$ cat src/rtl/rsa_pkg.sv
// Shared definitions for the RSA Montgomery decoder slice.
//   - state_t : top-level sequencing states
//   - opsel_t : Montgomery-product operand select codes
//   - RSA_K / MM_CYCLES : default word width and clocks per Montgomery product
//   - mm_cycles() : clocks per Montgomery product for a given word width
package rsa_pkg;

    localparam int unsigned RSA_K     = 12;
    localparam int unsigned MM_CYCLES = RSA_K + 1;

    typedef enum logic [2:0] {
        ST_IDLE     = 3'd0,
        ST_CONV_C   = 3'd1,
        ST_CONV_ONE = 3'd2,
        ST_SQUARE   = 3'd3,
        ST_MULT     = 3'd4,
        ST_FINAL    = 3'd5,
        ST_DONE     = 3'd6
    } state_t;

    typedef enum logic [2:0] {
        SEL_ONE = 3'd0,
        SEL_R2  = 3'd1,
        SEL_C   = 3'd2,
        SEL_XB  = 3'd3,
        SEL_CB  = 3'd4
    } opsel_t;

    // k bit-serial iterations followed by one conditional-subtract cycle.
    function automatic int unsigned mm_cycles(input int unsigned k);
        return k + 1;
    endfunction

endpackage

$ cat src/rtl/rsa_mont_mul.sv
// Bit-serial Montgomery multiplier: res = a*b*2^-k mod n.
// Ports:
//   clk, rst_n : clock, asynchronous active-low reset
//   go         : one-cycle request; a/b are consumed on the same edge
//   a, b       : operands (b < n; a may be any k-bit value)
//   res        : reduced product, valid while rdy=1
//   rdy        : high for the single subtract cycle ending the product
// One product occupies exactly k+1 clocks: the go edge performs
// iteration 0, k-1 further iteration edges follow, then the rdy cycle
// presents the conditionally subtracted result combinationally.
module rsa_mont_mul
    import rsa_pkg::*;
#(
    parameter int unsigned n    = 3551,
    parameter int unsigned k    = 12,
    parameter int unsigned logk = 4
) (
    input  logic         clk,
    input  logic         rst_n,
    input  logic         go,
    input  logic [k-1:0] a,
    input  logic [k-1:0] b,
    output logic [k-1:0] res,
    output logic         rdy
);

    localparam logic [k+1:0]    N_T  = (k+2)'(n);
    localparam logic [logk-1:0] LAST = logk'(mm_cycles(k) - 1);

    logic [k+1:0]    t_q, t_d;
    logic [k-1:0]    a_q, a_d;
    logic [k-1:0]    b_q, b_d;
    logic [logk-1:0] cnt_q, cnt_d;
    logic            busy_q, busy_d;

    logic            a_bit;
    logic [k-1:0]    b_op;
    logic [k+1:0]    t_cur;
    logic [k+2:0]    sum;
    logic [k+1:0]    t_next;
    logic            last;

    always_comb begin
        // Iteration 0 runs straight off the input operands so that the
        // go edge already does useful work.
        a_bit  = busy_q ? a_q[0] : a[0];
        b_op   = busy_q ? b_q : b;
        t_cur  = busy_q ? t_q : '0;
        sum    = {1'b0, t_cur} + {3'b000, b_op & {k{a_bit}}};
        if (sum[0]) begin
            sum = sum + {1'b0, N_T};
        end
        t_next = sum[k+2:1];
        last   = busy_q && (cnt_q == LAST);

        t_d    = t_q;
        a_d    = a_q;
        b_d    = b_q;
        cnt_d  = cnt_q;
        busy_d = busy_q;
        if (go && !busy_q) begin
            busy_d = 1'b1;
            a_d    = a >> 1;
            b_d    = b;
            t_d    = t_next;
            cnt_d  = logk'(1);
        end else if (last) begin
            busy_d = 1'b0;
            cnt_d  = '0;
        end else if (busy_q) begin
            a_d    = a_q >> 1;
            t_d    = t_next;
            cnt_d  = cnt_q + logk'(1);
        end
    end

    always_ff @(posedge clk or negedge rst_n) begin
        if (!rst_n) begin
            t_q    <= '0;
            a_q    <= '0;
            b_q    <= '0;
            cnt_q  <= '0;
            busy_q <= 1'b0;
        end else begin
            t_q    <= t_d;
            a_q    <= a_d;
            b_q    <= b_d;
            cnt_q  <= cnt_d;
            busy_q <= busy_d;
        end
    end

    assign res = k'((t_q >= N_T) ? (t_q - N_T) : t_q);
    assign rdy = last;

endmodule

$ cat src/rtl/rsa_mont_decoder.sv
// RSA decryption engine: data_out = data_in^d mod n with a fixed key,
// using left-to-right square-and-multiply over Montgomery products.
// Ports:
//   clk       : rising-edge clock
//   rst_n     : asynchronous active-low reset
//   start     : request, sampled in IDLE
//   data_in   : ciphertext, latched when the operation starts
//   data_out  : plaintext, valid while done=1
//   done      : result ready; cleared one clock after start drops
//   busy      : (only with RSA_DECODER_BUSY_EN) high in every state
//               except IDLE and DONE
// Optional feature macro: RSA_DECODER_BUSY_EN adds the busy port.
module rsa_mont_decoder
    import rsa_pkg::*;
#(
    parameter int unsigned n      = 3551,
    parameter int unsigned d      = 1373,
    parameter int unsigned k      = 12,
    parameter int unsigned logk   = 4,
    parameter int unsigned exp_2k = 2292
) (
    input  logic         clk,
    input  logic         rst_n,
    input  logic         start,
    input  logic [k-1:0] data_in,
    output logic [k-1:0] data_out,
    output logic         done
`ifdef RSA_DECODER_BUSY_EN
    ,
    output logic         busy
`endif
);

    localparam logic [k-1:0] D_BITS = k'(d);
    localparam logic [k-1:0] R2     = k'(exp_2k);

    state_t          state_q, state_d;
    logic [k-1:0]    c_q, c_d;
    logic [k-1:0]    cb_q, cb_d;
    logic [k-1:0]    xb_q, xb_d;
    logic [logk-1:0] bit_q, bit_d;
    logic [k-1:0]    data_out_q, data_out_d;
    logic            done_q, done_d;
    logic            issue_q, issue_d;

    opsel_t          sel_a, sel_b;
    logic [k-1:0]    mm_a, mm_b, mm_res;
    logic            mm_rdy;

    rsa_mont_mul #(
        .n    (n),
        .k    (k),
        .logk (logk)
    ) u_mm (
        .clk   (clk),
        .rst_n (rst_n),
        .go    (issue_q),
        .a     (mm_a),
        .b     (mm_b),
        .res   (mm_res),
        .rdy   (mm_rdy)
    );

    always_comb begin
        sel_a = SEL_XB;
        sel_b = SEL_XB;
        case (state_q)
            ST_CONV_C:   begin sel_a = SEL_C;   sel_b = SEL_R2;  end
            ST_CONV_ONE: begin sel_a = SEL_ONE; sel_b = SEL_R2;  end
            ST_SQUARE:   begin sel_a = SEL_XB;  sel_b = SEL_XB;  end
            ST_MULT:     begin sel_a = SEL_XB;  sel_b = SEL_CB;  end
            ST_FINAL:    begin sel_a = SEL_XB;  sel_b = SEL_ONE; end
            default:     begin sel_a = SEL_XB;  sel_b = SEL_XB;  end
        endcase

        case (sel_a)
            SEL_ONE: mm_a = k'(1);
            SEL_R2:  mm_a = R2;
            SEL_C:   mm_a = c_q;
            SEL_CB:  mm_a = cb_q;
            default: mm_a = xb_q;
        endcase
        case (sel_b)
            SEL_ONE: mm_b = k'(1);
            SEL_R2:  mm_b = R2;
            SEL_C:   mm_b = c_q;
            SEL_CB:  mm_b = cb_q;
            default: mm_b = xb_q;
        endcase
    end

    always_comb begin
        state_d    = state_q;
        c_d        = c_q;
        cb_d       = cb_q;
        xb_d       = xb_q;
        bit_d      = bit_q;
        data_out_d = data_out_q;
        done_d     = done_q;
        issue_d    = 1'b0;

        case (state_q)
            ST_IDLE: begin
                if (start) begin
                    c_d     = data_in;
                    bit_d   = logk'(k - 1);
                    state_d = ST_CONV_C;
                    issue_d = 1'b1;
                end
            end
            ST_CONV_C: begin
                if (mm_rdy) begin
                    cb_d    = mm_res;
                    state_d = ST_CONV_ONE;
                    issue_d = 1'b1;
                end
            end
            ST_CONV_ONE: begin
                if (mm_rdy) begin
                    xb_d    = mm_res;
                    state_d = ST_SQUARE;
                    issue_d = 1'b1;
                end
            end
            ST_SQUARE: begin
                if (mm_rdy) begin
                    xb_d    = mm_res;
                    issue_d = 1'b1;
                    if (D_BITS[bit_q]) begin
                        state_d = ST_MULT;
                    end else if (bit_q == '0) begin
                        state_d = ST_FINAL;
                    end else begin
                        bit_d = bit_q - logk'(1);
                    end
                end
            end
            ST_MULT: begin
                if (mm_rdy) begin
                    xb_d    = mm_res;
                    issue_d = 1'b1;
                    if (bit_q == '0) begin
                        state_d = ST_FINAL;
                    end else begin
                        bit_d   = bit_q - logk'(1);
                        state_d = ST_SQUARE;
                    end
                end
            end
            ST_FINAL: begin
                if (mm_rdy) begin
                    xb_d    = mm_res;
                    state_d = ST_DONE;
                end
            end
            ST_DONE: begin
                // First DONE cycle publishes the result so data_out and
                // done change together; done is always seen for at least
                // one cycle even if start has already dropped.
                if (!done_q) begin
                    done_d     = 1'b1;
                    data_out_d = xb_q;
                end else if (!start) begin
                    done_d  = 1'b0;
                    state_d = ST_IDLE;
                end
            end
            default: begin
                state_d = ST_IDLE;
            end
        endcase
    end

    always_ff @(posedge clk or negedge rst_n) begin
        if (!rst_n) begin
            state_q    <= ST_IDLE;
            c_q        <= '0;
            cb_q       <= '0;
            xb_q       <= '0;
            bit_q      <= '0;
            data_out_q <= '0;
            done_q     <= 1'b0;
            issue_q    <= 1'b0;
        end else begin
            state_q    <= state_d;
            c_q        <= c_d;
            cb_q       <= cb_d;
            xb_q       <= xb_d;
            bit_q      <= bit_d;
            data_out_q <= data_out_d;
            done_q     <= done_d;
            issue_q    <= issue_d;
        end
    end

    assign data_out = data_out_q;
    assign done     = done_q;

`ifdef RSA_DECODER_BUSY_EN
    assign busy = (state_q != ST_IDLE) && (state_q != ST_DONE);
`endif

endmodule

$ cat config.mk
export PLATFORM = asap7
export DESIGN_NAME = rsa_mont_decoder
export DESIGN_NICKNAME = d
export VERILOG_FILES = /design/src/rtl/rsa_pkg.sv /design/src/rtl/rsa_mont_mul.sv /design/src/rtl/rsa_mont_decoder.sv
export SDC_FILE = /design/constraint.sdc
export NUM_CORES = 1
export LEC_CHECK = 0
export ABC_AREA = 1
export ABC_CLOCK_PERIOD_IN_PS = 1100
export BUFFER_PORTS_ARGS = -buffer_cell BUFx2_ASAP7_75t_R
export CORE_AREA = 1 1 12.8 14.1
export CORNER = BC
export CTS_CLUSTER_SIZE = 30
export DETAILED_ROUTE_END_ITERATION = 12
export DIE_AREA = 0 0 13.8 15.1
export GPL_ROUTABILITY_DRIVEN = 0
export PLACE_DENSITY = 0.84
export SLEW_MARGIN = 20
export SYNTH_ARGS = -nofsm -noshare
export SYNTH_HDL_FRONTEND = slang
export SYNTH_SLANG_ARGS = --single-unit
export TNS_END_PERCENT = 1
$ cat constraint.sdc
# times in ps, capacitances in fF
create_clock -name clk -period 1100 [get_ports clk]
set_clock_uncertainty 10 [all_clocks]
set_input_delay 275 -clock clk [delete_from_list [all_inputs] [get_ports clk]]
set_output_delay 275 -clock clk [all_outputs]
set_load 2 [all_outputs]
Word-level counts from Yosys, hierarchy flattened
Memory sizes are Yosys's and may differ from the RTL's.
Cells that the tools add are included.
{ "word_totals": {"mem_count": 1, "out_inout_bits": 13, "ff_bits": 100, "ramBits": 0, "rom_bits": 16, "latch_bits": 0} }
{ "op_classes": {"bitwise_logic": 2, "n_eq_ne": 24, "div": 0, "muxes": 43, "order_cmp": 2, "n_reduce_logical": 21, "addsub": 5, "n_shift": 0, "mul": 0} }
{ "mem_list": {"columns": ["memory", "words", "width", "rd", "rd_ports_with_merged_regs", "wr", "line_no", "text"], "rows": [
  ["(name not given)", 16, 1, 1, 0, 0, "rsa_mont_decoder.sv:129", "if (D_BITS[bit_q]) begin"]
]} }
{ "ops": {"columns": ["operator", "n"], "rows": [
  ["12-bit case mux with 4 select lines", 2],
  ["12-bit 2-to-1 mux", 5],
  ["14-bit 2-to-1 mux", 4],
  ["3-bit 2-to-1 mux", 11],
  ["4-bit 2-to-1 mux", 8],
  ["3-bit case mux with 7 select lines", 1],
  ["2-bit inequality test, second input constant", 9],
  ["14-bit by 12-bit adder with 15-bit output", 1],
  ["15-bit by 12-bit adder with 15-bit output, second input constant", 1],
  ["3-bit equality test, second input constant", 5],
  ["15-bit 2-to-1 mux", 1],
  ["14-bit by 12-bit >= comparator with 1-bit output, second input constant", 1],
  ["12-bit AND", 1],
  ["3-bit by 2-bit equality test with 1-bit output, second input constant", 4],
  ["4-bit case mux with 3 select lines", 1],
  ["12-bit subtractor, second input constant", 1],
  ["2-bit AND reduction", 5],
  ["3-bit by 1-bit equality test with 1-bit output, second input constant", 3],
  ["3-bit logical NOT", 3],
  ["3-bit case mux with 3 select lines", 1],
  ["9-bit AND reduction", 1],
  ["4-bit OR reduction", 2],
  ["1-bit 2-to-1 mux", 7],
  ["3-bit nonzero test", 2],
  ["other kinds (15)", 17]
]} }

Depth between registers and ports, before layout
Gate-level depths: netlist of the first run.
{ "depth": {"word_depth": 13, "ltp_mapped": 22, "ltp_nobuf": 21} }

Cells and area by module
A second synthesis of the first run with hierarchy kept.
{ "unflattened": {"cells_unflattened": 811, "area_unflattened_um2": 106.565} }
{ "by_module_without_submodules": {"columns": ["module", "cells_each", "seq_area_each_um2", "area_each_um2", "instances"], "rows": [
  ["rsa_mont_mul", 484, 15.921, 59.064, 1],
  ["rsa_mont_decoder", 327, 21.608, 47.502, 1]
]} }

Least setup slack after synthesis of the first run
OpenSTA, ideal clock, no wires.
{ "synth_timing": {"kind": "reg-to-reg", "from": "register state_q[1]", "to": "register u_mm.t_q[12]", "arrival_ps": 400.4, "setup_ps": 14.8, "path_slack_ps": 674.8, "path_stages_with_launch": 22, "synth_period_minus_slack_ps": 425.2, "t_required_ps": 1075.2, "cell_sequence": "DFFASRHQNx1 > BUFx6f > NAND2x2 > NOR2x2 > BUFx6f > NAND2x1 > OAI21x1 > NOR2x1 > NOR2x2 > FAx1 > NOR3x1 > OAI21x1 > OAI21x1 > XOR2x2 > OAI21x1 > NOR2x1 > AOI21x1 > OAI21x1 > INVx1 > NAND2x1 > FAx1 > AO21x1"} }
{ "synth_via": {"elab_chain_len": 13, "elab_cells_between_ends": 26} }
{ "synth_lines": {"columns": ["element", "line_no", "text"], "rows": [
  ["start, declared", "rsa_mont_decoder.sv:37", "state_t state_q, state_d;"],
  ["start signal, assigned", "rsa_mont_decoder.sv:185", "state_q <= state_d;"],
  ["3-bit by 2-bit equality test with 1-bit output / 3-bit by 1-bit equality test with 1-bit output (equally long branches)", "rsa_mont_decoder.sv:67", "case (state_q)"],
  ["2-bit OR reduction (no line)", null, null],
  ["3-bit case mux with 3 select lines", "rsa_mont_decoder.sv:67", null],
  ["3-bit equality test (tied with other cells)", "rsa_mont_decoder.sv:83", "case (sel_b)"],
  ["12-bit case mux with 4 select lines", "rsa_mont_decoder.sv:83", null],
  ["12-bit 2-to-1 mux", "rsa_mont_mul.sv:47", "b_op = busy_q ? b_q : b;"],
  ["12-bit AND (*)", "rsa_mont_mul.sv:49", "sum = {1'b0, t_cur} + {3'b000, b_op & {k{a_bit}}};"],
  ["14-bit by 12-bit adder with 15-bit output (*)", "rsa_mont_mul.sv:49", null],
  ["15-bit by 12-bit adder with 15-bit output", "rsa_mont_mul.sv:51", "sum = sum + {1'b0, N_T};"],
  ["15-bit 2-to-1 mux (*)", "rsa_mont_mul.sv:50", "if (sum[0]) begin"],
  ["net u_mm.sum[13]", "rsa_mont_mul.sv:39", "logic [k+2:0] sum;"],
  ["14-bit 2-to-1 mux", "rsa_mont_mul.sv:70", "end else if (busy_q) begin"],
  ["14-bit 2-to-1 mux", "rsa_mont_mul.sv:67", "end else if (last) begin"],
  ["14-bit 2-to-1 mux (*)", "rsa_mont_mul.sv:61", "if (go && !busy_q) begin"],
  ["end signal, assigned", "rsa_mont_mul.sv:85", "t_q <= t_d;"],
  ["end, declared", "rsa_mont_mul.sv:30", "logic [k+1:0] t_q, t_d;"]
]} }
The timed path passes the listed nets; every way through them passes the cells marked *. The select of a mux whose other input is x is not followed.
A chain may end at the register's enable or synchronous reset.

Final worst setup path of the first run
{ "layout_timing": {"from": "register u_mm.busy_q", "to": "register u_mm.t_q[12]"} }
{ "layout_via": {"elab_chain_len": 8, "elab_cells_between_ends": 16} }
{ "layout_lines": {"columns": ["element", "line_no", "text"], "rows": [
  ["start, declared", "rsa_mont_mul.sv:34", "logic busy_q, busy_d;"],
  ["start signal, assigned", "rsa_mont_mul.sv:89", "busy_q <= busy_d;"],
  ["12-bit 2-to-1 mux / 1-bit 2-to-1 mux (equally long branches)", "rsa_mont_mul.sv:47, rsa_mont_mul.sv:46", null],
  ["12-bit AND", "rsa_mont_mul.sv:49", null],
  ["14-bit by 12-bit adder with 15-bit output (*)", "rsa_mont_mul.sv:49", null],
  ["15-bit by 12-bit adder with 15-bit output", "rsa_mont_mul.sv:51", null],
  ["15-bit 2-to-1 mux (*)", "rsa_mont_mul.sv:50", null],
  ["net u_mm.sum[13]", "rsa_mont_mul.sv:39", null],
  ["14-bit 2-to-1 mux", "rsa_mont_mul.sv:70", null],
  ["14-bit 2-to-1 mux", "rsa_mont_mul.sv:67", null],
  ["14-bit 2-to-1 mux (*)", "rsa_mont_mul.sv:61", null]
]} }
Marked as above.

==> summary.txt, run 1 <==
Synth
  • Synth warn: 1
  • Largest family of logic cells by synthesized area: simple AND/OR/NAND/NOR gates
  • Yosys reg bits: 99
  • Post-synth top flop: DFFASRHQNx1
  • Ys async rst share: 100%
  • Mapped Avg Cell Area: 0.129 µm²
  • Adder-cell share of the synthesized area: 0.411%
  • Post-synth cell types: 42
  • Sequential share of the synthesized area: 37.7%
  • Post-Synthesis Cells: 769
  • Mapped cell area: 99.4 µm²
  • Compound-Gate Fraction of Synth Area: 25.0%
  • Xor and xnor area share after synthesis: 3.11%
  • Simple-gate share of the synthesized area: 25.2%

Floorplanning
  • Num rows: 48
  • Die height: 15.1 µm
  • Core Footprint: 153 µm²
  • Starting Density: 65.2%
  • Die X: 13.8 µm
  • IO Pins: 28
  • Die footprint: 208 µm²

Route
  • Routed WL: 1950 µm
  • Routed Antenna Nets: 0
  • Routed vias: 6,813
  • M3 routed WL: 1050 µm
  • 1st-iter DRT viols: 223
  • Avg WL per Cell: 2.00 µm
  • M2 wire length: 653 µm
  • Drt via density: 6.98
  • Drt first pass iters: 3
  • Drt drc: 0
  • M4 routed WL: 215 µm

Status
  • Status: finished, final reports clean

GRT
  • First-pass GRT wire length: 3170 µm
  • Vias in the first global route: 6,302
  • Total gr overflow: 0
  • GRT Overall Usage: 11.9%
  • Pin count of the biggest net entering global routing: 65

Clock network
  • Worst-skew pair later-pin latency: 52 ps
  • CTS H-tree lvls: 3
  • CTS Sinks: 99
  • Max clock buf depth: 2
  • CTS tree: built
  • Clock slew at reported path FFs: 23 ps
  • Cts bufs inserted: 9
  • Post-CTS setup buffer count: 0
  • Hold buffers post-CTS: 0
  • CTS root buffer: BUFx4
  • Number of gates resized after cts: 0

STA
  • Final setup TNS: 0 ps
  • Period utilization: 49.0%
  • Final setup fails: 0
  • Worst Max-Slew Pin Slew: 204 ps
  • FMAX: 1.85 GHz
  • RSZ-0062 raised after global routing: no
  • Tmin final: 539 ps
  • Hold Violations, Final: 0
  • Slew headroom: 36.2%
  • Number of max-slew violations in the final report: 0

Layout
  • Commonest non-fill, non-tap cell in the layout: INVx1
  • # diodes: 0
  • Share of cells above drive strength 1: 16.4%
  • Most frequent cells in the layout: 125 x INVx1, 110 x NOR2x1, 99 x DFFASRHQNx1, 99 x TIEHIx1, 83 x AO21x1
  • Sequential cell area: 37.5 µm²
  • Post-route cell area: 108 µm²
  • Layout fillers: 774
  • Layout Utilization: 70.8%
  • Area of the multi-input gates: 53.4 µm²
  • P&R area growth vs syn: 8.68%
  • Layout net count: 892

Flow run
  • Max Cap Viol: 0

Setup path
  • CP max stage cell: INVx1
  • CP Cell Sequence: BUFx3 -> INVx1 -> AND2x2 -> INVx1 -> NAND2x1 -> NOR2x2 -> FAx1 -> NOR3x1 -> OAI21x1 -> OAI21x1 -> XOR2x2 -> OAI21x1 -> NOR2x1 -> AOI21x1 -> OAI21x1 -> INVx1 -> NAND2x1 -> FAx1 -> AO21x1
  • Most frequent CP cell: OAI21x1
  • CP top delay family: buffers and inverters
  • WS Path Type: flop to flop
  • R2R Path Start: u_mm.busy_q$_DFFE_PN0P_
  • Buf+Inv Stages, Crit Path: 4
  • Worst EP required: 1128 ps
  • Setup crit end kind: flop
  • Max incr delay on CP: 110 ps
  • Worst Setup Start Kind: flop
  • Critical path origin: u_mm.busy_q$_DFFE_PN0P_
  • Crit Path Max Fanout: 38
  • Critical Path AT: 567 ps

Placement
  • Dpl hpwl: 1530 µm
  • IO buf count: 27
  • Placement Cell Area: 106 µm²

Pwr
  • Peak supply drop: 836 µV
  • PwrDens: 1570 mW/mm²
  • Leak Pwr: 59.1 nW

Worst hold path
  • Hold Crit Start: u_mm.a_q[10]$_DFFE_PN0P_
  • Worst hold-check path type: flop to flop
registers in the layout, summed over array words and instances (netlist names):
signal	cells
u_mm.cnt_q	4
xb_q	12
issue_q	1
c_q	12
bit_q	4
done	1
data_out	12
u_mm.busy_q	1
u_mm.a_q	11
cb_q	12
u_mm.t_q	14
u_mm.b_q	12
state_q	3
worst reg2reg max path, stage delays in order (launching register included):
cell and delay [ps]:
DFFASRHQNx1 41, BUFx3 41, INVx1 118, AND2x2 33, INVx1 7, NAND2x1 16, NOR2x2 18, FAx1 36
NOR3x1 21, OAI21x1 20, OAI21x1 13, XOR2x2 32, OAI21x1 17, NOR2x1 12, AOI21x1 11, OAI21x1 16
INVx1 10, NAND2x1 11, FAx1 28, AO21x1 15
metal layers:
layer,track usage (%),up-vias,part of all wire (%)
M7,0,-,0
M4,2.49,28,11
M1,-,2584,-
M5,2.56,0,1.9
M6,0,0,0
M2,27.0,3750,33
M3,25.9,451,54
stage by stage:
| step | hold WS, ps | power, mW | std cells | setup slack [ps] |
|---|---|---|---|---|
| floorplan | 25.4 | 0.0865 | 867 | 675 |
| global placement | 27.0 | 0.0904 | 960 | 583 |
| detailed placement | 28.4 | 0.0904 | 960 | 576 |
| CTS | 28.6 | 0.170 | 976 | 574 |
| global route | 29.9 | 0.175 | 976 | 550 |
| finish | 29.0 | 0.169 | 976 | 561 |
path summary, 6_finish.rpt:
check	cells past startpoint	slack, ps	to
setup / recovery	19	561	u_mm.t_q[12]$_DFFE_PN0P_
hold / removal	1	29	u_mm.a_q[10]$_DFFE_PN0P_
setup reg to reg	19	561	u_mm.t_q[12]$_DFFE_PN0P_
hold reg to reg	1	29	u_mm.a_q[10]$_DFFE_PN0P_
max in group asynchronous	2	736	cb_q[4]$_DFFE_PN0P_
min in group asynchronous	1	232	u_mm.cnt_q[2]$_DFFE_PN0P_
cell type report:
cell class | instances | area share [%]
multi-input combinational | 509 | 49.4
sequential | 99 | 34.7
inverter | 128 | 5.22
tie | 99 | 4.01
tap | 96 | 2.59
timing repair buffer | 29 | 1.98
clock buffer | 11 | 1.17
clock inverter | 5 | 0.864
synthesized netlist by cell type, types with 3 or more instances:
master       number  share of area [%]
OR4x1             7               0.72
AND4x1            6               0.62
AOI21x1          36                4.2
INVx1           125                5.5
AO21x1           83                7.3
NOR2x1          110                9.7
NAND2x1          69                6.1
NAND3x1           9                1.5
NAND2x2           7                1.0
AND2x2           14                1.2
AOI211x1          3               0.53
AO22x1            3               0.40
OA211x2           3               0.35
NOR3x1            8                1.3
XOR2x2           15                2.4
NOR2x2            5               0.73
AOI22x1           4               0.59
OR5x1             3               0.35
INVx2             3               0.18
DFFASRHQNx1      99                 38
BUFx6f            3               0.44
OAI21x1          39                4.6
OA21x2           43                4.4
AND3x1           13                1.1
BUFx2            26                1.9
OAI22x1          12                1.8
cells by family (layout without fill, tap and decap cells):
group / after synthesis / in the layout
XOR/XNOR: 19 / 19
buffers and inverters: 160 / 173
AO/OA/AOI/OAI: 232 / 232
flip-flops: 99 / 99
adder cells (fa/ha/maj): 2 / 2
AND/OR/NAND/NOR: 256 / 256
other: 1 / 99
where the power goes:
part	total (mW)	leakage (nW)	internal [mW]	switching [mW]
clock network	0.0816	1.39	0.0317	0.0498
registers	0.0805	10.4	0.0805	0
logic	0.00729	47.3	0.000966	0.00627
total	0.169	59.1	0.113	0.0561
(Power assumes the default switching activity.)
==> inputs of run 2 (changes only) <==
--- a/config.mk
+++ b/config.mk
@@ -5,16 +5,16 @@
 export SDC_FILE = /design/constraint.sdc
 export NUM_CORES = 1
 export LEC_CHECK = 0
-export ABC_AREA = 1
-export ABC_CLOCK_PERIOD_IN_PS = 1100
+export ABC_AREA = 0
+export ABC_CLOCK_PERIOD_IN_PS = 560
 export BUFFER_PORTS_ARGS = -buffer_cell BUFx2_ASAP7_75t_R
-export CORE_AREA = 1 1 12.8 14.1
+export CORE_AREA = 1 1 13.2 14.6
 export CORNER = BC
 export CTS_CLUSTER_SIZE = 30
 export DETAILED_ROUTE_END_ITERATION = 12
-export DIE_AREA = 0 0 13.8 15.1
+export DIE_AREA = 0 0 14.2 15.6
 export GPL_ROUTABILITY_DRIVEN = 0
-export PLACE_DENSITY = 0.84
+export PLACE_DENSITY = 0.8
 export SLEW_MARGIN = 20
 export SYNTH_ARGS = -nofsm -noshare
 export SYNTH_HDL_FRONTEND = slang
==> constraint.sdc (replaced) <==
# times in ps, capacitances in fF
create_clock -name clk -period 560 [get_ports clk]
set_clock_uncertainty 10 [all_clocks]
set_input_delay 140 -clock clk [delete_from_list [all_inputs] [get_ports clk]]
set_output_delay 140 -clock clk [all_outputs]
set_load 2 [all_outputs]
==> run 2 against run 1 <==
- power is 95% higher
- die area up 6.3%
- synthesized area up 1.6%
- wire length rose by 8.0%
- sequential share of layout area fell by 0.33 points
- non-clock buffer count rose by 5
- largest cell class unchanged
- highest routed layer unchanged
- maximum frequency up 14%
- synthesized cell count shrank 2.7%
- combinational power grew 100%
- core utilization shrank 4.3 points
- largest power group unchanged
- first-iteration DRC count shrank 8.1%
- sequential power increased by 91%
==> summary.txt, run 2 <==
Status
  • Status: finished, final reports clean

STA
  • Tmin final: 475 ps (-64.6 ps)
  • Final setup fails: 0 (unchanged)
  • Number of max-slew violations in the final report: 0 (unchanged)
  • Final WS setup: 85.2 ps (-475 ps)
  • Final setup TNS: 0 ps (unchanged)
  • Period utilization: 84.8% (+36 points)
  • Worst Max-Slew Pin Slew: 217 ps (+12.3 ps)
  • FMAX: 2.11 GHz (+14%)
  • Hold Violations, Final: 0 (unchanged)
  • RSZ-0062 raised after global routing: no
  • Slew headroom: 32.3% (-3.9 points)

Clock network
  • Cts bufs inserted: 9 (unchanged)
  • CTS Sinks: 99 (unchanged)
  • CTS H-tree lvls: 3 (unchanged)
  • CTS root buffer: BUFx4
  • Max clock buf depth: 2 (unchanged)
  • Number of gates resized after cts: 0 (unchanged)
  • Post-CTS setup buffer count: 0 (unchanged)
  • Worst-skew pair later-pin latency: 52 ps (about the same)
  • CTS tree: built
  • Hold buffers post-CTS: 0 (unchanged)
  • Clock slew at reported path FFs: 25 ps (+2 ps)

Layout
  • Biggest register: u_mm.t_q
  • Share of cells above drive strength 1: 29.6% (+13 points)
  • Post-route non-filler standard cell count: 945 (-3.2%)
  • Layout Utilization: 66.5% (-4.3 points)
  • Post-route cell area: 109 µm² (+0.97%)
  • Largest register FFs: 14 (unchanged)
  • Most frequent cells in the layout: 99 x DFFASRHQNx1, 99 x TIEHIx1, 76 x OA21x2
  • # diodes: 0 (unchanged)
  • Layout net count: 857 (-3.9%)
  • P&R area growth vs syn: 8.04%

Synth
  • Post-synth top flop: DFFASRHQNx1
  • Cell accounting for the most synthesized area: DFFASRHQNx1
  • Mapped cell area: 101 µm² (+1.6%)
  • Yosys reg bits: 99 (unchanged)
  • Mapped Avg Cell Area: 0.135 µm² (+4.4%)
  • Synth top area share: 37.2% (-0.58 points)
  • Synth warn: 1 (unchanged)
  • Sequential share of the synthesized area: 37.2% (-0.58 points)
  • Most frequent cells after synthesis: 99 x DFFASRHQNx1, 76 x OA21x2, 67 x AO21x1, 53 x INVx1, 49 x NAND2x1
  • Ys async rst share: 100% (unchanged)
  • Top cells by area, synth: DFFASRHQNx1 37%, OA21x2 7.7%, AO21x1 5.8%
  • Post-Synthesis Cells: 748 (-2.7%)
  • Most numerous cell in the Yosys netlist: DFFASRHQNx1
  • Post-synth cell types: 44 (+4.8%)

Floorplanning
  • Die footprint: 222 µm² (+6.3%)
  • Core Footprint: 164 µm² (+7.5%)
  • Starting Density: 61.6% (-3.6 points)
  • Die X: 14.2 µm (+2.9%)
  • IO Pins: 28 (unchanged)
  • Die height: 15.6 µm (+3.3%)
  • Num rows: 50 (+4.2%)

GRT
  • First-pass GRT wire length: 3350 µm (+5.5%)
  • GRT Overall Usage: 11.8% (-0.12 points)
  • Pin count of the biggest net entering global routing: 64 (-1.5%)
  • Total gr overflow: 0 (unchanged)
  • Vias in the first global route: 6,643 (+5.4%)

Setup path
  • Worst EP required: 589 ps (-539 ps)
  • Critical Path AT: 504 ps (-64 ps)
  • WS Path Type: flop to flop
  • Crit Path Max Fanout: 15 (-61%)
  • Worst Setup Start Kind: flop
  • Setup crit end kind: flop

Route
  • Drt via density: 7.70 (+10%)
  • Routed vias: 7,281 (+6.9%)
  • M4 routed WL: 221 µm (+2.8%)
  • Routed Antenna Nets: 0 (unchanged)
  • Drt first pass iters: 4 (+1)
  • M2 wire length: 712 µm (+9.0%)
  • Routed WL: 2110 µm (+8.0%)
  • 1st-iter DRT viols: 205 (-8.1%)
  • M3 routed WL: 1140 µm (+9.2%)
  • Avg WL per Cell: 2.23 µm (+12%)
  • Drt drc: 0 (unchanged)

Placement
  • DP Worst Slack: 91.1 ps (-485 ps)
  • IO buf count: 27 (unchanged)
  • Dpl hpwl: 1580 µm (+3.0%)
  • Placed cell count: 929 (-3.2%)
  • Placement Cell Area: 107 µm² (+1.0%)

Pwr
  • Peak supply drop: 1700 µV (+100%)
  • PwrDens: 3030 mW/mm² (+93%)
  • Leak Pwr: 62.1 nW (+5.1%)

Worst hold path
  • Worst hold-check path type: flop to flop

Flow run
  • Max Cap Viol: 0 (unchanged)
run 2: cell count changes after synthesis, moves of 12 or more:
cell / before / now
INVx1: 125 / 53
OAI21x1: 39 / 26
AO21x1: 83 / 67
BUFx2: 26 / 46
OR2x2: 2 / 24
AO221x1: 1 / 15
OA211x2: 3 / 15
NAND2x1: 69 / 49
NOR2x1: 110 / 37
AND3x1: 13 / 33
AND2x2: 14 / 40
OR3x1: 1 / 43
OA21x2: 43 / 76
run 2: layer usage:
metal | share of wire [%] | global-route usage [%]
M7 | 0 | 0
M6 | 0 | 0
M5 | 1.6 | 2.07
M4 | 10 | 2.55
M3 | 54 | 25.7
M2 | 34 | 27.0
run 2: final timing paths:
kind | start | endpoint | cells past startpoint | slack (ps)
setup / recovery | state_q[1]$_DFFE_PN0P_ | u_mm.t_q[12]$_DFFE_PN0P_ | 13 | 85
hold / removal | u_mm.a_q[7]$_DFFE_PN0P_ | u_mm.a_q[7]$_DFFE_PN0P_ | 1 | 28
setup reg to reg | state_q[1]$_DFFE_PN0P_ | u_mm.t_q[12]$_DFFE_PN0P_ | 13 | 85
hold reg to reg | u_mm.a_q[7]$_DFFE_PN0P_ | u_mm.a_q[7]$_DFFE_PN0P_ | 1 | 28
max in group asynchronous | rst_n | xb_q[1]$_DFFE_PN0P_ | 2 | 323
min in group asynchronous | rst_n | u_mm.cnt_q[3]$_DFFE_PN0P_ | 1 | 119
run 2: final cells by class:
class | instances | area, µm²
clock buffers | 10 | 1.09
clock inverters | 6 | 1.09
fillers | 853 | 54.9
inverters | 54 | 2.38
multi-input cells | 543 | 57.1
flip-flops and latches | 99 | 37.5
well taps | 100 | 2.92
tie cells | 99 | 4.33
repair buffers | 34 | 2.64
run 2: through the flow:
stage	power, mW	hold WS [ps]
final	0.331	28.3
after global routing	0.339	29.0
after CTS	0.331	28.2
after detailed placement	0.173	27.8
after global placement	0.173	27.4
after floorplan	0.165	26.4
run 2: power breakdown:
part	switching, mW	total [mW]	internal (mW)
Clock	0.105	0.162	0.0571
Combinational	0.0125	0.0148	0.00229
Sequential	0	0.154	0.154
run 2: logic make-up (layout without fill, tap and decap cells):
kind of cell    count (synthesis)  after routing  synth area share [%]
compound gates                264            264                  29.5
xor+xnor                       20             20                  3.19
fa+ha+maj                       3              3                 0.534
buf+inv                       105            104                  6.22
flops                          99             99                  37.2
other cells                     1             99                0.0433
simple gates                  256            256                  23.3
run 2: worst max-delay path, cell delays in order, from the launching register on:
cell         delay (ps)
DFFASRHQNx1          71
INVx1                51
OR3x1                60
OA211x2              48
AO221x1              23
OA21x2               23
XNOR2x2              25
AND5x1               29
OA211x2              24
AOI21x1              11
OR3x1                24
NAND3x1              16
FAx1                 30
AO21x1               15
==> inputs of run 3 (changes only) <==
--- a/config.mk
+++ b/config.mk
@@ -6,7 +6,7 @@
 export NUM_CORES = 1
 export LEC_CHECK = 0
 export ABC_AREA = 0
-export ABC_CLOCK_PERIOD_IN_PS = 560
+export ABC_CLOCK_PERIOD_IN_PS = 460
 export BUFFER_PORTS_ARGS = -buffer_cell BUFx2_ASAP7_75t_R
 export CORE_AREA = 1 1 13.2 14.6
 export CORNER = BC
==> constraint.sdc (replaced) <==
# times in ps, capacitances in fF
create_clock -name clk -period 460 [get_ports clk]
set_clock_uncertainty 10 [all_clocks]
set_input_delay 115 -clock clk [delete_from_list [all_inputs] [get_ports clk]]
set_output_delay 115 -clock clk [all_outputs]
set_load 2 [all_outputs]
==> run 3 against run 2 <==
- the run now ends with max-slew violations unresolved
- clock power rose by 15%
- setup slack lost 72 ps
- critical path depth up 2
- maximum frequency is 6.2% higher
- global-route usage grew 0.10 points
- flip-flop and latch count unchanged
- wire length up 0.62%
- critical path type unchanged
==> summary.txt, run 3 (synthesis results as in run 2) <==
Pwr
  • Clk pwr share: 47.7% (-1.4 points)
  • Sw frac: 36.2% (+0.62 points)
  • Peak supply drop: 1600 µV (-5.5%)
  • Leak Pwr: 63.2 nW (+1.8%)
  • PwrDens: 3580 mW/mm² (+18%)
  • Reg power frac: 47.8% (+1.3 points)
  • Comb pwr share: 4.5% (about the same)
  • P_sw: 142 µW (+21%)
  • Internal power: 250 µW (+18%)

STA
  • Slew headroom: -25.1% (-57 points)
  • RSZ-0062 raised after global routing: no
  • Period utilization: 97.2% (+12 points)
  • Final setup fails: 0 (unchanged)
  • Worst Max-Slew Pin Slew: 400 ps (+184 ps)
  • Number of max-slew violations in the final report: 60 (+60)
  • Fin Hold WS: 28.5 ps (+0.183 ps)
  • Tmin final: 447 ps (-27.5 ps)
  • Hold Violations, Final: 0 (unchanged)
  • FMAX: 2.24 GHz (+6.2%)
  • Final setup TNS: 0 ps (unchanged)

Layout
  • Layout fillers: 830 (-2.7%)
  • # diodes: 0 (unchanged)
  • Layout net count: 866 (+1.1%)
  • Share of cells above drive strength 1: 30.2% (+0.66 points)
  • P&R area growth vs syn: 8.66%
  • Largest register FFs: 14 (unchanged)
  • Most frequent cells in the layout: 99 x DFFASRHQNx1, 99 x TIEHIx1, 76 x OA21x2
  • Biggest register: u_mm.t_q

GRT
  • First-pass GRT wire length: 3380 µm (+1.0%)
  • M4 usage: 2.24% (-0.31 points)
  • Total gr overflow: 0 (unchanged)
  • Pin count of the biggest net entering global routing: 100 (+56%)
  • M2 GRT Util: 27.6% (+0.55 points)
  • Busiest layer in global routing: M2
  • GRT M3 Usage: 25.4% (-0.30 points)
  • Vias in the first global route: 6,814 (+2.6%)
  • GRT Overall Usage: 11.9% (+0.10 points)

Clock network
  • CTS root buffer: BUFx4
  • Post-CTS setup buffer count: 0 (unchanged)
  • CTS H-tree lvls: 3 (unchanged)
  • Max clock buf depth: 2 (unchanged)
  • Worst-skew pair later-pin latency: 53 ps (about the same)
  • Hold buffers post-CTS: 0 (unchanged)
  • Cts bufs inserted: 9 (unchanged)
  • CTS Sinks: 99 (unchanged)
  • Clock slew at reported path FFs: 23 ps (about the same)
  • Number of gates resized after cts: 0 (unchanged)
  • CTS tree: built

Worst hold path
  • Hold endpoint: u_mm.a_q[9]$_DFFE_PN0P_
  • Worst hold-check path type: flop to flop
  • Hold Crit Start: u_mm.a_q[9]$_DFFE_PN0P_
  • WHS Path Cells: 1 (unchanged)

Route
  • Routed Antenna Nets: 0 (unchanged)
  • 1st-iter DRT viols: 183 (-11%)
  • Drt first pass iters: 4 (unchanged)
  • Drt drc: 0 (unchanged)
  • Avg WL per Cell: 2.23 µm (-0.23%)
  • Routed vias: 7,440 (+2.2%)
  • Routed WL: 2120 µm (+0.62%)
  • Drt via density: 7.81 (+1.3%)

Floorplanning
  • Starting Density: 61.6% (unchanged)
  • Die height: 15.6 µm (unchanged)
  • IO Pins: 28 (unchanged)
  • Core Footprint: 164 µm² (unchanged)
  • Die footprint: 222 µm² (unchanged)
  • Num rows: 50 (unchanged)
  • Die X: 14.2 µm (unchanged)

Status
  • Failing checks: max-slew violations
  • Status: complete, but fails checks

Flow run
  • Max Cap Viol: 0 (unchanged)

Setup path
  • WS Path Type: flop to flop
  • Worst Setup Start Kind: flop
  • Critical Path AT: 475 ps (-28 ps)
  • R2R setup slack: 13 ps (-72 ps)
  • Setup crit end kind: flop
  • R2R Path Start: state_q[0]$_DFFE_PN0P_
  • Worst EP required: 488 ps (-101 ps)
  • Crit Path Max Fanout: 13 (-2)
  • End of the worst register-to-register path: u_mm.t_q[12]$_DFFE_PN0P_
  • Critical path origin: state_q[0]$_DFFE_PN0P_
  • Worst reg2reg path depth: 15 (+2)

Placement
  • Dpl hpwl: 1580 µm (+0.59%)
  • IO buf count: 27 (unchanged)
-- run 3: cell count changes in the layout (fill, tap and decap cells not counted) --
cell,change
BUFx3,+9
BUFx8,-1
INVx4,-1
INVx5,+1
-- run 3: through the flow --
step	area [µm²]	utilization, %	std cells	setup slack, ps	power [mW]
after floorplan	105	-	846	52.0	0.201
after global placement	108	65.7	938	27.1	0.211
after detailed placement	108	65.7	938	17.7	0.211
after CTS	110	66.9	953	13.7	0.392
after global routing	110	66.9	953	0.0564	0.403
final	110	66.9	953	12.8	0.392
-- run 3: worst max-delay path, cell delays in order, from the launching register on --
cell         delay [ps]
DFFASRHQNx1          63
BUFx3                29
OAI21x1              13
AO22x2               27
AO21x2               31
NOR2x1               20
FAx1                 27
AO221x1              35
XNOR2x2              25
AND5x1               30
OA211x2              23
AOI21x1              12
OR3x1                24
NAND3x1              16
FAx1                 32
AO21x1               15
-- run 3: cell type report --
class | count | area [µm²] | area share (%)
Timing Repair Buffer | 43 | 3.43 | 3.12
Tap cell | 100 | 2.92 | 2.66
Tie cell | 99 | 4.33 | 3.95
Clock buffer | 9 | 0.919 | 0.837
Sequential cell | 99 | 37.5 | 34.2
Clock inverter | 6 | 1.11 | 1.01
Inverter | 54 | 2.38 | 2.17
Multi-Input combinational cell | 543 | 57.1 | 52.1
-- run 3: worst max path at each step --
stage	cells past startpoint	to
after floorplan	16	u_mm.t_q[12]$_DFFE_PN0P_
after global placement	15	u_mm.t_q[12]$_DFFE_PN0P_
after detailed placement	15	u_mm.t_q[12]$_DFFE_PN0P_
after CTS	15	u_mm.t_q[12]$_DFFE_PN0P_
after global routing	15	u_mm.t_q[12]$_DFFE_PN0P_
final	15	u_mm.t_q[12]$_DFFE_PN0P_
-- run 3: per-layer routing --
metal | wire length (µm) | vias to the layer above
M7 | 0 | -
M2 | 718 | 4113
M5 | 54 | 0
M6 | 0 | 0
M1 | - | 2722
M3 | 1130 | 553
M4 | 223 | 52
-- run 3: power groups by stage --
stage / registers (mW) / clock network [mW] / logic (mW)
4_1_cts: 0.187 / 0.188 / 0.0175
6_report: 0.187 / 0.187 / 0.0178
2_1_floorplan: 0.194 / 0 / 0.00783
3_5_place_dp: 0.194 / 0 / 0.0175
3_3_place_gp: 0.194 / 0 / 0.0174
5_1_grt: 0.187 / 0.197 / 0.0192
